`src/rtl/rv32_data_bus_pkg.sv`:
```
// Shared types and constants for the rv32 data-side interconnect: request
// record, FSM state encoding and sizing helpers.
package rv32_data_bus_pkg;

   typedef logic [31:0] rv32_word;

   typedef struct packed {
      logic     valid;
      rv32_word addr;
      rv32_word wdata;
      logic [3:0] wstrb;
      logic     we;
   } memory_request_t;

   typedef enum logic [1:0] {
      IDLE,
      WAIT,
      RESP
   } bus_state_t;

   localparam rv32_word BUS_ERR_DATA = 32'hDEAD_BEEF;

   // Index width that stays legal for a single-target build.
   function automatic int idx_width(input int n);
      return (n > 1) ? $clog2(n) : 1;
   endfunction

   function automatic int cnt_width(input int t);
      return (t > 0) ? $clog2(t + 1) : 1;
   endfunction

endpackage

```
`src/rtl/rv32_data_bus_if.sv`:
```
// Core/target signal bundle of the data interconnect. The slave modport is the
// interconnect's view; master is the view of whatever drives the core and targets.
interface rv32_data_bus_if #(
   parameter int NUM_TARGETS = 2
) ();
   import rv32_data_bus_pkg::*;

   memory_request_t                        core_req;
   logic                                   core_done;
   rv32_word                               core_data;
   logic                                   core_err;
   logic                                   busy;
   memory_request_t [NUM_TARGETS-1:0]      tgt_req;
   logic [NUM_TARGETS-1:0]                 tgt_done;
   logic [NUM_TARGETS-1:0][31:0]           tgt_data;

   modport slave (
      input  core_req, tgt_done, tgt_data,
      output core_done, core_data, core_err, busy, tgt_req
   );

   modport master (
      output core_req, tgt_done, tgt_data,
      input  core_done, core_data, core_err, busy, tgt_req
   );

endinterface

```
`src/rtl/rv32_data_bus_decoder.sv`:
```
// Combinational base/mask address decoder: lowest-index hit wins, reported as
// a one-hot vector plus its encoded index, with an unmapped flag when nothing hits.
module rv32_data_bus_decoder
   import rv32_data_bus_pkg::*;
#(
   parameter int       NUM_TARGETS = 2,
   parameter rv32_word BASE_ADDR [NUM_TARGETS] = '{default: 32'h0},
   parameter rv32_word ADDR_MASK [NUM_TARGETS] = '{default: 32'hF000_0000},
   parameter int       IDX_W = idx_width(NUM_TARGETS)
) (
   input  rv32_word               addr,
   output logic [NUM_TARGETS-1:0] hit_onehot,
   output logic                   unmapped,
   output logic [IDX_W-1:0]       idx
);

   logic [NUM_TARGETS-1:0] hit;

   genvar gi;
   generate
      for (gi = 0; gi < NUM_TARGETS; gi++) begin : g_hit
         assign hit[gi] = ((addr & ADDR_MASK[gi]) == BASE_ADDR[gi]);
      end
   endgenerate

   // Scan downwards so the lowest matching index is the last one written.
   always_comb begin
      idx = '0;
      for (int i = NUM_TARGETS - 1; i >= 0; i--) begin
         if (hit[i]) begin
            idx = IDX_W'(i);
         end
      end
   end

   assign unmapped = ~|hit;

   generate
      for (gi = 0; gi < NUM_TARGETS; gi++) begin : g_onehot
         assign hit_onehot[gi] = hit[gi] && (idx == IDX_W'(gi));
      end
   endgenerate

endmodule

```
`src/rtl/rv32_data_bus.sv`:
```
// Data-side interconnect between the core and NUM_TARGETS slaves: decodes,
// forwards one request at a time, and answers with data, unmapped or timeout error.
module rv32_data_bus
   import rv32_data_bus_pkg::*;
#(
   parameter int       NUM_TARGETS = 2,
   parameter rv32_word BASE_ADDR [NUM_TARGETS] = '{32'h0, 32'h8000_0000},
   parameter rv32_word ADDR_MASK [NUM_TARGETS] = '{32'hF000_0000, 32'hF000_0000},
   parameter int       TIMEOUT_CYC = 64,
   parameter rv32_word ERR_DATA = BUS_ERR_DATA
) (
   input  logic            clk,
   input  logic            resetn,
   rv32_data_bus_if.slave  bus
);

   localparam int IDX_W    = idx_width(NUM_TARGETS);
   localparam int CNT_W    = cnt_width(TIMEOUT_CYC);
   localparam int LAST_INT = (TIMEOUT_CYC > 0) ? TIMEOUT_CYC - 1 : 0;
   localparam logic [CNT_W-1:0] CNT_LAST = CNT_W'(LAST_INT);

   bus_state_t       state_reg, state_next;
   logic [IDX_W-1:0] sel_reg, sel_next;
   logic [CNT_W-1:0] cnt_reg, cnt_next;
   rv32_word         data_reg, data_next;
   logic             err_reg, err_next;

   logic [NUM_TARGETS-1:0] dec_onehot;
   logic                   dec_unmapped;
   logic [IDX_W-1:0]       dec_idx;
   logic                   accept;
   logic                   timeout_hit;
   memory_request_t        req_fwd;
   memory_request_t        req_idle;

   rv32_data_bus_decoder #(
      .NUM_TARGETS (NUM_TARGETS),
      .BASE_ADDR   (BASE_ADDR),
      .ADDR_MASK   (ADDR_MASK),
      .IDX_W       (IDX_W)
   ) u_decoder (
      .addr       (bus.core_req.addr),
      .hit_onehot (dec_onehot),
      .unmapped   (dec_unmapped),
      .idx        (dec_idx)
   );

   // Gating with resetn keeps every target quiet while reset is held.
   assign accept      = resetn && bus.core_req.valid && (state_reg == IDLE) && !dec_unmapped;
   assign timeout_hit = (TIMEOUT_CYC != 0) && (cnt_reg == CNT_LAST);

   always_comb begin
      req_fwd        = bus.core_req;
      req_fwd.valid  = accept;
      req_idle       = bus.core_req;
      req_idle.valid = 1'b0;
   end

   genvar gi;
   generate
      for (gi = 0; gi < NUM_TARGETS; gi++) begin : g_tgt
         assign bus.tgt_req[gi] = dec_onehot[gi] ? req_fwd : req_idle;
      end
   endgenerate

   always_comb begin
      state_next = state_reg;
      sel_next   = sel_reg;
      cnt_next   = cnt_reg;
      data_next  = data_reg;
      err_next   = err_reg;
      case (state_reg)
         IDLE: begin
            if (bus.core_req.valid) begin
               if (dec_unmapped) begin
                  state_next = RESP;
                  data_next  = ERR_DATA;
                  err_next   = 1'b1;
               end else begin
                  sel_next = dec_idx;
                  cnt_next = '0;
                  err_next = 1'b0;
                  // A combinational target may answer in the request cycle itself.
                  if (bus.tgt_done[dec_idx]) begin
                     data_next  = bus.tgt_data[dec_idx];
                     state_next = RESP;
                  end else begin
                     state_next = WAIT;
                  end
               end
            end
         end
         WAIT: begin
            if (bus.tgt_done[sel_reg]) begin
               data_next  = bus.tgt_data[sel_reg];
               err_next   = 1'b0;
               state_next = RESP;
            end else if (timeout_hit) begin
               data_next  = ERR_DATA;
               err_next   = 1'b1;
               state_next = RESP;
            end else if (cnt_reg != '1) begin
               cnt_next = cnt_reg + 1'b1;
            end
         end
         RESP: begin
            state_next = IDLE;
         end
         default: begin
            state_next = IDLE;
         end
      endcase
   end

   always_ff @(posedge clk or negedge resetn) begin
      if (!resetn) begin
         state_reg <= IDLE;
         sel_reg   <= '0;
         cnt_reg   <= '0;
         data_reg  <= '0;
         err_reg   <= 1'b0;
      end else begin
         state_reg <= state_next;
         sel_reg   <= sel_next;
         cnt_reg   <= cnt_next;
         data_reg  <= data_next;
         err_reg   <= err_next;
      end
   end

   assign bus.core_done = (state_reg == RESP);
   assign bus.core_err  = (state_reg == RESP) && err_reg;
   assign bus.core_data = (state_reg == RESP) ? data_reg : '0;
   assign bus.busy      = (state_reg != IDLE);

endmodule

```
`src/flat_wrapper.sv`:
```
// flat-port wrapper written by rule: the top's interface ports become plain ports
module rv32_data_bus_flat import rv32_data_bus_pkg::*;
#(
   parameter int       NUM_TARGETS = 2,
   parameter rv32_word BASE_ADDR [NUM_TARGETS] = '{32'h0, 32'h8000_0000},
   parameter rv32_word ADDR_MASK [NUM_TARGETS] = '{32'hF000_0000, 32'hF000_0000},
   parameter int       TIMEOUT_CYC = 64,
   parameter rv32_word ERR_DATA = BUS_ERR_DATA
)
  (clk, resetn, bus_core_req, bus_tgt_done, bus_tgt_data, bus_core_done, bus_core_data, bus_core_err, bus_busy, bus_tgt_req);
  rv32_data_bus_if #(.NUM_TARGETS(NUM_TARGETS)) bus_i ();
  input  logic clk;
  input  logic resetn;
  input wire logic [$bits(bus_i.core_req)-1:0] bus_core_req;
  input wire logic [$bits(bus_i.tgt_done)-1:0] bus_tgt_done;
  input wire logic [$bits(bus_i.tgt_data)-1:0] bus_tgt_data;
  output wire logic [$bits(bus_i.core_done)-1:0] bus_core_done;
  output wire logic [$bits(bus_i.core_data)-1:0] bus_core_data;
  output wire logic [$bits(bus_i.core_err)-1:0] bus_core_err;
  output wire logic [$bits(bus_i.busy)-1:0] bus_busy;
  output wire logic [$bits(bus_i.tgt_req)-1:0] bus_tgt_req;
  assign bus_i.core_req = bus_core_req;
  assign bus_i.tgt_done = bus_tgt_done;
  assign bus_i.tgt_data = bus_tgt_data;
  assign bus_core_done = bus_i.core_done;
  assign bus_core_data = bus_i.core_data;
  assign bus_core_err = bus_i.core_err;
  assign bus_busy = bus_i.busy;
  assign bus_tgt_req = bus_i.tgt_req;
  rv32_data_bus #(.NUM_TARGETS(NUM_TARGETS), .BASE_ADDR(BASE_ADDR), .ADDR_MASK(ADDR_MASK), .TIMEOUT_CYC(TIMEOUT_CYC), .ERR_DATA(ERR_DATA)) u_core (.clk(clk), .resetn(resetn), .bus(bus_i));
endmodule
```
`config.mk`:
```
export PLATFORM = ihp-sg13g2
export DESIGN_NAME = rv32_data_bus_flat
export DESIGN_NICKNAME = d
export VERILOG_FILES = /design/src/rtl/rv32_data_bus_pkg.sv /design/src/rtl/rv32_data_bus_if.sv /design/src/rtl/rv32_data_bus_decoder.sv /design/src/rtl/rv32_data_bus.sv /design/src/flat_wrapper.sv
export SDC_FILE = /design/constraint.sdc
export NUM_CORES = 1
export LEC_CHECK = 0
export ABC_CLOCK_PERIOD_IN_PS = 1780
export BUFFER_PORTS_ARGS = -buffer_cell sg13g2_buf_2
export CAP_MARGIN = 20
export CELL_PAD_IN_SITES_DETAIL_PLACEMENT = 1
export CELL_PAD_IN_SITES_GLOBAL_PLACEMENT = 1
export CORE_UTILIZATION = 27
export CTS_BUF_LIST = sg13g2_buf_16
export CTS_CLUSTER_SIZE = 4
export DETAILED_ROUTE_END_ITERATION = 16
export GPL_ROUTABILITY_DRIVEN = 1
export PLACE_DENSITY_LB_ADDON = 0.05
export SYNTH_ARGS = -nofsm -noshare
export SYNTH_HDL_FRONTEND = slang
export SYNTH_HIERARCHICAL = 1
export SYNTH_SLANG_ARGS = --single-unit
export TNS_END_PERCENT = 20
```
`constraint.sdc`:
```
create_clock -name clk -period 1.78 [get_ports clk]
set_clock_uncertainty 0.15 [all_clocks]
set_input_delay 0.089 -clock clk [delete_from_list [all_inputs] [get_ports clk]]
set_output_delay 0.089 -clock clk [all_outputs]
set_load 0.05 [all_outputs]
```
==> reports/metrics.cfg, run 1 <==
[placement]
dp_hpwl_mm=11.4
port_buffers=117
place_ws_ns=0.116
gp_congestion=0.529
postPlaceCellArea_um2=5580

[layout]
n_antenna_cell=0
drive_above_1_share_pct=32.2
nets=563
fin_area_um2=6050
syn_to_final_growth_pct=11.8
largest_reg_flops=32

[grt]
overflow=0
antenna_found_initial=0
grt_usage_pct=5.91
grt_first_pass_wirelength_mm=20.0
grt_max_degree=9
grt_pass1_vias=2748

[sta]
setup_tns_ns=0
fin_ws_ns=0.191
timing.fmax_mhz=629
slew_headroom_pct=90.4
drv_fanout=0
rsz0062_at_grt=false
finalSetupViolations=0
hold_violations=0
finalMaxSlewViolations=0
tightest_slew_ns=0.241
post-route-period-util_pct=89.3
fin_crit_ns=1.59

[worst_setup_path]
r2r-start=u_core/cnt_reg[0]
reg2reg_depth=6
cp.depth=6
r2r_setup_slack_ns=0.19
critPathMaxFanout=8
cp_top_family=simple AND/OR/NAND/NOR gates
cp_slowest_cell=dfrbpq_1
worstPathCellList=nand4_1, or3_1, a221oi_1, buf_8, buf_1, mux2_1
r2r_end=u_core/data_reg[18]
crit_required_ns=1.67
arrival_ns=1.48
max_stage_delay_ns=0.23
cp-start-kind=flop
path_class=reg2reg
critical_path_buf_inv_count=2
worstSetupEndpointType=flop

[detailed_routing]
drcViolationCount=0
ant_nets=0
drt_iter0_drc=93
wl_metal3_mm=6.22
via_per_inst=5.65
metal2_length_mm=7.28
vias=2420
metal4_wirelength_um=266
wl_per_cell_um=32.2
drt-total-wl_mm=13.8
drt_pre_antenna_iters=4

[synth]
yosysTopAreaCell=dfrbpq_1
synth.yosys.seq_area_share_pct=38.9
synth_area_um2=5410
syn_nets=554
netlist_top_cells_area=dfrbpq_1, buf_1, mux2_1
ys_warn_count=5
synth_area_per_cell_um2=13.0
postSynthCellCount=416
synth.top_cell.area_share_pct=38.9
ys_ff_latch=43
yosysUniqueCellTypes=28

[floorplanning]
nWellTaps=0
die_h_um=177
die_w_um=177
die-area_um2=31200
ios=313
initial_core_util_pct=27.4
rows=37
coreArea_um2=19700

[power_and_ir_drop]
power.leakage_nw=855
ir_drop_mv=6.54
power.total_mw=3.10
powerDensity_nw_per_um2=512

[job]
maxCapViolCount=0

[hold_path]
hold_start=bus_tgt_data[46]
worstHoldEndpoint=u_core/data_reg[14]
worstHoldPathType=in2reg
hold_depth=3

[cts]
root_buffer=buf_16
cts_sinks=43
clk_latency_ns=0.16
htreeDepth=3
cts_tree=built
numCtsBuffers=9
clkTransAtPathRegs_ns=0.02
cts_max_path_buffers=2

[status]
run_status=finished, final reports clean

report_power, final:
part	internal [mW]	switching, mW
clock	0.742	0.322
sequential	1.39	0.0499
combinational	0.232	0.361
total	2.36	0.734
worst reg2reg max path: cells and delay by family (launching register included):
kind                   cells  stage delay, ns
flip-flops                 1            0.23
multiplexers               1            0.20
buffers and inverters      2            0.31
AND/OR/NAND/NOR            2            0.36
AO/OA/AOI/OAI              1            0.22
kinds of logic after synthesis:
logic type / count (synthesis) / share of synthesized area (%)
buffers and inverters: 206 / 27.3
flip-flops: 43 / 38.9
XOR/XNOR: 1 / 0.268
AO/OA/AOI/OAI: 56 / 10.7
AND/OR/NAND/NOR: 83 / 13.7
multiplexers: 27 / 9.09
cells in the mapped netlist:
library cell / instances
buf_1: 149
inv_1: 51
dfrbpq_1: 43
and2_1: 36
a22oi_1: 34
mux2_1: 26
nor2_1: 19
a21oi_1: 14
nand2_1: 7
o21ai_1: 5
buf_8: 4
nand4_1: 3
a21o_1: 2
and3_1: 2
nand2b_1: 2
nand3_1: 2
nor2_2: 2
nor2b_1: 2
nor3_1: 2
or2_1: 2
or3_1: 2
a221oi_1: 1
and4_1: 1
buf_2: 1
buf_4: 1
mux2_2: 1
nand3b_1: 1
xor2_1: 1
timing repair:
item | in CTS | in global routing
hold buffers | 2 | 0
setup buffers | 0 | 0
endpoints found under the hold margin | 2 | 0
resized for setup | 0 | 0
cells in the final DEF, fill, tap and decap left out, types with 3 or more instances in the layout:
| cell | count |
|---|---|
| buf_16 | 9 |
| a22oi_1 | 34 |
| nand2_1 | 7 |
| and2_1 | 36 |
| a21oi_1 | 14 |
| dfrbpq_1 | 43 |
| buf_1 | 25 |
| o21ai_1 | 5 |
| buf_8 | 3 |
| nand4_1 | 3 |
| inv_1 | 56 |
| mux2_1 | 26 |
| buf_2 | 123 |
| nor2_1 | 19 |
worst max-delay path by stage:
stage	from	endpoint	slack, ns
finish	u_core/cnt_reg[0]	u_core/data_reg[18]	0.19
global placement	bus_core_req[67]	u_core/data_reg[25]	0.20
detailed placement	bus_core_req[67]	u_core/data_reg[19]	0.12
floorplan	u_core/cnt_reg[0]	u_core/data_reg[0]	0.43
CTS	u_core/cnt_reg[0]	u_core/data_reg[18]	0.18
global route	u_core/cnt_reg[0]	u_core/data_reg[18]	0.07
metrics by stage:
stage | std cells | util (%) | hold WS, ns
after floorplan | 416 | - | 0.0360
after detailed placement | 412 | 28.3 | 0.0283
final | 428 | 30.6 | 0.00914
after CTS | 428 | 30.6 | 0.000216
after global placement | 411 | 28.2 | 0.0283
after global routing | 428 | 30.6 | 0.00314
cell type report:
cell class              count  area [µm²]
clock buffers               9         408
clock inverters             5        27.2
fillers                  1469       13700
inverters                  51         278
multi-input cells         167        1830
flip-flops and latches     43        2110
repair buffers            153        1400
per-layer routing:
metal / part of all wire (%) / GRT usage [%] / up-vias
Metal1: - / - / 1252
Metal2: 53 / 14.2 / 1109
Metal3: 45 / 9.36 / 57
Metal4: 1.9 / 0.669 / 2
Metal5: 0.0073 / 0 / -
(Power assumes the default switching activity.)
==> run 2: changes to the inputs <==
--- a/config.mk
+++ b/config.mk
@@ -15,7 +15,7 @@
 export CTS_CLUSTER_SIZE = 4
 export DETAILED_ROUTE_END_ITERATION = 16
 export GPL_ROUTABILITY_DRIVEN = 1
-export PLACE_DENSITY_LB_ADDON = 0.05
+export PLACE_DENSITY_LB_ADDON = 0.1
 export SYNTH_ARGS = -nofsm -noshare
 export SYNTH_HDL_FRONTEND = slang
 export SYNTH_HIERARCHICAL = 1
==> run 2 against run 1 <==
  * Flip-flop and latch count unchanged
  * Die area did not move
  * Non-clock buffer count down 1
  * Sequential share of layout area is 0.19 points higher
  * Fmax shrank 0.46%
  * Clock power about the same
  * Global-route usage shrank 0.22 points
  * Sequential power is essentially flat
  * Final area down 0.54%
  * Count of clock-buffer cells in the layout stayed put
  * Largest power group unchanged
  * Highest routed layer is now Metal4
==> reports/metrics.cfg, run 2 (synthesized netlist as in run 1, its figures left out) <==
[placement]
postPlaceCellArea_um2=5530  ; -0.88%
dp_hpwl_mm=11.0  ; -3.7%
port_buffers=117  ; unchanged
gp_congestion=0.533  ; +0.89%
dp_cells=410  ; -0.49%
place_ws_ns=0.129  ; +0.0131 ns

[worst_setup_path]
reg2reg_depth=8  ; +2
arrival_ns=1.48  ; about the same
r2r-start=u_core/cnt_reg[0]
r2r_setup_slack_ns=0.18  ; about the same
critPathMaxFanout=8  ; unchanged
crit_required_ns=1.67  ; about the same
r2r_end=u_core/data_reg[24]
cp-start-kind=flop
worstSetupEndpointType=flop
path_class=reg2reg

[layout]
drive_above_1_share_pct=32.8  ; +0.54 points
final-instance-count-excl-fill=427  ; -0.23%
final_common_cell=buf_2
finalCoreUtilization_pct=30.5  ; -0.17 points
largest_reg_flops=32  ; unchanged
syn_to_final_growth_pct=11.2
nets=562  ; -0.18%
fin_area_um2=6010  ; -0.54%
final_cell_mix=buf_2, inv_1, dfrbpq_1
n_antenna_cell=0  ; unchanged

[grt]
antenna_found_initial=0  ; unchanged
overflow=0  ; unchanged
grt_usage_pct=5.69  ; -0.22 points
grt_max_degree=9  ; unchanged
grt_pass1_vias=2755  ; +0.25%
grt_first_pass_wirelength_mm=19.6  ; -2.3%

[sta]
rsz0062_at_grt=false
timing.fmax_mhz=627  ; -0.46%
slew_headroom_pct=86.2  ; -4.2 points
fin_crit_ns=1.60  ; +0.00727 ns
post-route-period-util_pct=89.7  ; +0.41 points
drv_fanout=0  ; unchanged
hold_violations=0  ; unchanged
whs_ns=0.0108  ; +0.00169 ns
finalMaxSlewViolations=0  ; unchanged
tightest_slew_ns=0.347  ; +0.106 ns
setup_tns_ns=0  ; unchanged
fin_ws_ns=0.184  ; -0.00727 ns
finalSetupViolations=0  ; unchanged

[cts]
htreeDepth=3  ; unchanged
cts_max_path_buffers=2  ; unchanged
clkTransAtPathRegs_ns=0.02  ; about the same
numCtsBuffers=9  ; unchanged
root_buffer=buf_16
clk_latency_ns=0.16  ; about the same
cts_tree=built
ctsResizeCount=0  ; unchanged
cts_sinks=43  ; unchanged

[hold_path]
worstHoldEndpoint=u_core/data_reg[14]
hold_start=bus_tgt_data[46]
worstHoldPathType=in2reg
hold_depth=3  ; unchanged

[status]
run_status=finished, final reports clean

[floorplanning]
rows=37  ; unchanged
coreArea_um2=19700  ; unchanged
die_h_um=177  ; unchanged
ios=313  ; unchanged
initial_core_util_pct=27.4  ; unchanged
die-area_um2=31200  ; unchanged
nWellTaps=0  ; unchanged
die_w_um=177  ; unchanged

[detailed_routing]
wl_metal3_mm=6.16  ; -0.98%
via_per_inst=5.58  ; -1.4%
wl_per_cell_um=31.0  ; -3.7%
drt_iter0_drc=76  ; -18%
drt_pre_antenna_iters=4  ; unchanged
drcViolationCount=0  ; unchanged
ant_nets=0  ; unchanged
metal4_wirelength_um=420  ; +58%
drt-total-wl_mm=13.2  ; -4.0%
metal2_length_mm=6.64  ; -8.8%
vias=2381  ; -1.6%

[power_and_ir_drop]
powerDensity_nw_per_um2=513  ; about the same
ir_drop_mv=5.80  ; -11%
power.total_mw=3.08  ; -0.50%
power.leakage_nw=856  ; about the same

[job]
maxCapViolCount=0  ; unchanged

[run 2: cell count changes in the layout (fill, tap and decap cells not counted)]
cell           delta
buf_8             -3
dlygate4sd3_1     +1
buf_1             -4
buf_2             +4
buf_4             +1
[run 2: power by group]
| part | switching, mW | total, mW | internal, mW |
|---|---|---|---|
| Sequential | 0.0500 | 1.44 | 1.39 |
| Combinational | 0.356 | 0.585 | 0.229 |
| Clock | 0.315 | 1.06 | 0.742 |
[run 2: cell type report]
type,instances,area [µm²]
clock buffer,9,408
clock inverter,5,27.2
fill,1466,13700
inverter,51,278
multi-input combinational,167,1830
sequential,43,2110
timing repair buffer,152,1370
[run 2: routing by layer]
metal | vias up | track usage (%) | share of wire (%)
Metal1 | 1251 | - | -
Metal2 | 1064 | 12.8 | 50
Metal3 | 66 | 9.41 | 47
Metal4 | 0 | 0.945 | 3.2
Metal5 | - | 0 | 0
[run 2: how the worst max path moves through the flow]
stage,from,end,slack [ns],depth (start not counted)
2_1_floorplan,u_core/cnt_reg[0],u_core/data_reg[0],0.43,6
3_3_place_gp,u_core/state_reg[0],u_core/data_reg[0],0.15,5
3_5_place_dp,bus_core_req[67],u_core/data_reg[24],0.13,10
4_1_cts,u_core/cnt_reg[0],u_core/data_reg[24],0.16,8
5_1_grt,u_core/cnt_reg[0],u_core/data_reg[17],0.04,8
6_report,u_core/cnt_reg[0],u_core/data_reg[24],0.18,8
[run 2: timing repair]
item | 4_1_cts | 5_1_grt
hold buffers | 3 | 0
setup buffers | 0 | 0
hold endpoints to repair | 2 | 0
[run 2: worst max-delay path, stage by stage, from the launching register on]
cell,delay (ns)
dfrbpq_1,0.24
nand4_1,0.15
or3_1,0.20
a221oi_1,0.16
buf_2,0.15
buf_4,0.13
buf_1,0.16
nor2_1,0.06
a21oi_1,0.06
==> run 3: changes to the inputs <==
--- a/config.mk
+++ b/config.mk
@@ -5,16 +5,19 @@
 export SDC_FILE = /design/constraint.sdc
 export NUM_CORES = 1
 export LEC_CHECK = 0
+export ABC_AREA = 1
 export ABC_CLOCK_PERIOD_IN_PS = 1780
 export BUFFER_PORTS_ARGS = -buffer_cell sg13g2_buf_2
 export CAP_MARGIN = 20
 export CELL_PAD_IN_SITES_DETAIL_PLACEMENT = 1
 export CELL_PAD_IN_SITES_GLOBAL_PLACEMENT = 1
-export CORE_UTILIZATION = 27
+export CORE_MARGIN = 22
+export CORE_UTILIZATION = 28
 export CTS_BUF_LIST = sg13g2_buf_16
 export CTS_CLUSTER_SIZE = 4
 export DETAILED_ROUTE_END_ITERATION = 16
 export GPL_ROUTABILITY_DRIVEN = 1
+export HOLD_SLACK_MARGIN = 0.05
 export PLACE_DENSITY_LB_ADDON = 0.1
 export SYNTH_ARGS = -nofsm -noshare
 export SYNTH_HDL_FRONTEND = slang
==> run 3 against run 2 <==
  * Sequential power grew 39%
  * First-iteration DRC count up 82%
  * Global-route usage up 2.3 points
  * Sequential share of layout area fell by 9.4 points
  * Utilization up 9.0 points
  * Flip-flop and latch count stayed put
  * Combinational power increased to 4.0 times the previous value
  * Critical path type unchanged
  * Critical endpoint is now u_core/data_reg[29]
  * Largest power group is now combinational cells
==> reports/metrics.cfg, run 3 <==
[placement]
port_buffers=117  ; unchanged
gp_congestion=0.540  ; +1.3%
dp_hpwl_mm=14.0  ; +27%
place_ws_ns=0.175  ; +0.0464 ns

[floorplanning]
die_h_um=189  ; +7.3%
coreArea_um2=20800  ; +5.5%
ios=313  ; unchanged
die-area_um2=35900  ; +15%
nWellTaps=0  ; unchanged
die_w_um=189  ; +7.3%
rows=38  ; +2.7%
initial_core_util_pct=28.4  ; +1.0 points

[sta]
hold_violations=0  ; unchanged
finalSetupViolations=0  ; unchanged
setup_tns_ns=0  ; unchanged
post-route-period-util_pct=86.5  ; -3.2 points
fin_crit_ns=1.54  ; -0.0568 ns
slew_headroom_pct=81.8  ; -4.4 points
rsz0062_at_grt=false
whs_ns=0.0477  ; +0.0369 ns
drv_fanout=0  ; unchanged
fin_ws_ns=0.241  ; +0.0568 ns
tightest_slew_ns=0.456  ; +0.109 ns
timing.fmax_mhz=650  ; +3.7%
finalMaxSlewViolations=0  ; unchanged

[layout]
final_cell_mix=buf_2, nand2_1, dlygate4sd3_1
final_common_cell=buf_2
largest_reg_flops=32  ; unchanged
n_fill_cell=1528  ; +4.2%
seq_area_um2=2110  ; unchanged
syn_to_final_growth_pct=38.9
multi_input_area_um2=2460  ; +35%
drive_above_1_share_pct=24.0  ; -8.8 points
n_antenna_cell=0  ; unchanged
nets=772  ; +37%

[grt]
overflow=0  ; unchanged
antenna_found_initial=0  ; unchanged
grt_pass1_vias=3891  ; +41%
grt_usage_pct=8.03  ; +2.3 points
grt_first_pass_wirelength_mm=31.1  ; +59%
grt_max_degree=9  ; unchanged

[detailed_routing]
wl_per_cell_um=33.9  ; +9.4%
wl_metal3_mm=9.90  ; +61%
via_per_inst=5.39  ; -3.3%
drt_iter0_drc=138  ; +82%
metal2_length_mm=11.3  ; +70%
metal4_wirelength_um=372  ; -11%
drcViolationCount=0  ; unchanged
drt_pre_antenna_iters=4  ; unchanged
drt-total-wl_mm=21.6  ; +63%
vias=3436  ; +44%
ant_nets=0  ; unchanged

[cts]
cts_tree=built
clk_latency_ns=0.16  ; about the same
cts_max_path_buffers=2  ; unchanged
htreeDepth=3  ; unchanged
cts_setup_buffers=0  ; unchanged
cts_sinks=43  ; unchanged
numCtsBuffers=9  ; unchanged
clkTransAtPathRegs_ns=0.02  ; about the same
root_buffer=buf_16

[synth]
synth.most_common_cell=buf_1
yosysTopAreaCell=dfrbpq_1
ys.flop_type=dfrbpq_1
syn_nets=656  ; +18%
ys_warn_count=5  ; unchanged
postSynthCellCount=518  ; +25%
synth.top_cell.area_share_pct=35.6  ; -3.4 points
synth.yosys.seq_area_share_pct=35.6  ; -3.4 points
synth_area_per_cell_um2=11.4  ; -12%
synth_commonest_cells=buf_1, nand2_1, dfrbpq_1
ys_ff_latch=43  ; unchanged
yosysUniqueCellTypes=22  ; -21%
synth_area_um2=5920  ; +9.5%
netlist_top_cells_area=dfrbpq_1, buf_1, nand2_1

[worst_setup_path]
worstPathCellList=nand2_2, nor2_2, nand4_1, nand2_2, nand3_1, buf_4, buf_1, nand2_1, nand2_1
r2r_end=u_core/data_reg[29]
critical_path_buf_inv_count=2  ; -1
startpoint=u_core/cnt_reg[0]
r2r-start=u_core/cnt_reg[0]
reg2reg_depth=9  ; +1
endpoint=u_core/data_reg[29]
r2r_setup_slack_ns=0.24  ; +0.06 ns
worstSetupEndpointType=flop
path_class=reg2reg
cp-start-kind=flop
cp.depth=9  ; +1
cp_slowest_cell=dfrbpq_1
cp_top_family=simple AND/OR/NAND/NOR gates
arrival_ns=1.43  ; -0.05 ns
critPathMaxFanout=8  ; unchanged
crit_required_ns=1.67  ; about the same
max_stage_delay_ns=0.20  ; -0.04 ns

[power_and_ir_drop]
ir_drop_mv=7.72  ; +33%
power.leakage_nw=797  ; -6.9%
powerDensity_nw_per_um2=657  ; +28%
power.total_mw=5.40  ; +75%

[job]
maxCapViolCount=0  ; unchanged

[status]
run_status=finished, final reports clean

[hold_path]
worstHoldPathType=in2async

## run 3: worst min-delay path by stage
stage | slack [ns] | end | depth (start not counted) | start
after CTS | 0.05 | u_core/data_reg[16] | 1 | resetn
after floorplan | 0.04 | u_core/cnt_reg[0] | 0 | resetn
after detailed placement | 0.03 | bus_tgt_req[10] | 0 | bus_core_req[10]
final | 0.05 | u_core/data_reg[16] | 1 | resetn
after global routing | 0.05 | u_core/data_reg[16] | 1 | resetn
after global placement | 0.03 | bus_tgt_req[10] | 0 | bus_core_req[10]
## run 3: kinds of logic (layout without fill, tap and decap cells)
family          count (synthesis)  after routing  share of synthesized area [%]
buf+inv                       181            300                           22.9
compound gates                 34             34                           5.30
simple gates                  260            260                           36.3
flops                          43             43                           35.6
## run 3: layout make-up
class | count | area share [%]
Timing Repair Buffer | 267 | 37.9
Inverter | 19 | 1.30
Sequential cell | 43 | 25.6
Clock buffer | 9 | 4.96
Multi-Input combinational cell | 294 | 29.9
Clock inverter | 5 | 0.331
## run 3: where the power goes
| group | internal [mW] | switching, mW |
|---|---|---|
| sequential | 1.86 | 0.143 |
| combinational | 0.778 | 1.56 |
| clock | 0.742 | 0.321 |
## run 3: stage by stage
step                      instances  cell area (µm²)  util, %
after floorplan                 518             5920        -
after global placement          521             6130     29.4
after detailed placement        521             6130     29.4
after CTS                       637             8230     39.5
after global routing            637             8230     39.5
final                           637             8230     39.5
## run 3: layer usage
layer   part of all wire [%]  GRT usage, %  vias up
Metal2                    52          19.5     1608
Metal3                    46          12.9       62
Metal4                   1.7         0.437        0
Metal1                     -             -     1766
Metal5                     0             0        -
## run 3: timing repair
action	CTS	global route
hold endpoints to repair	162	0
hold buffers	102	0
resized for setup	0	0
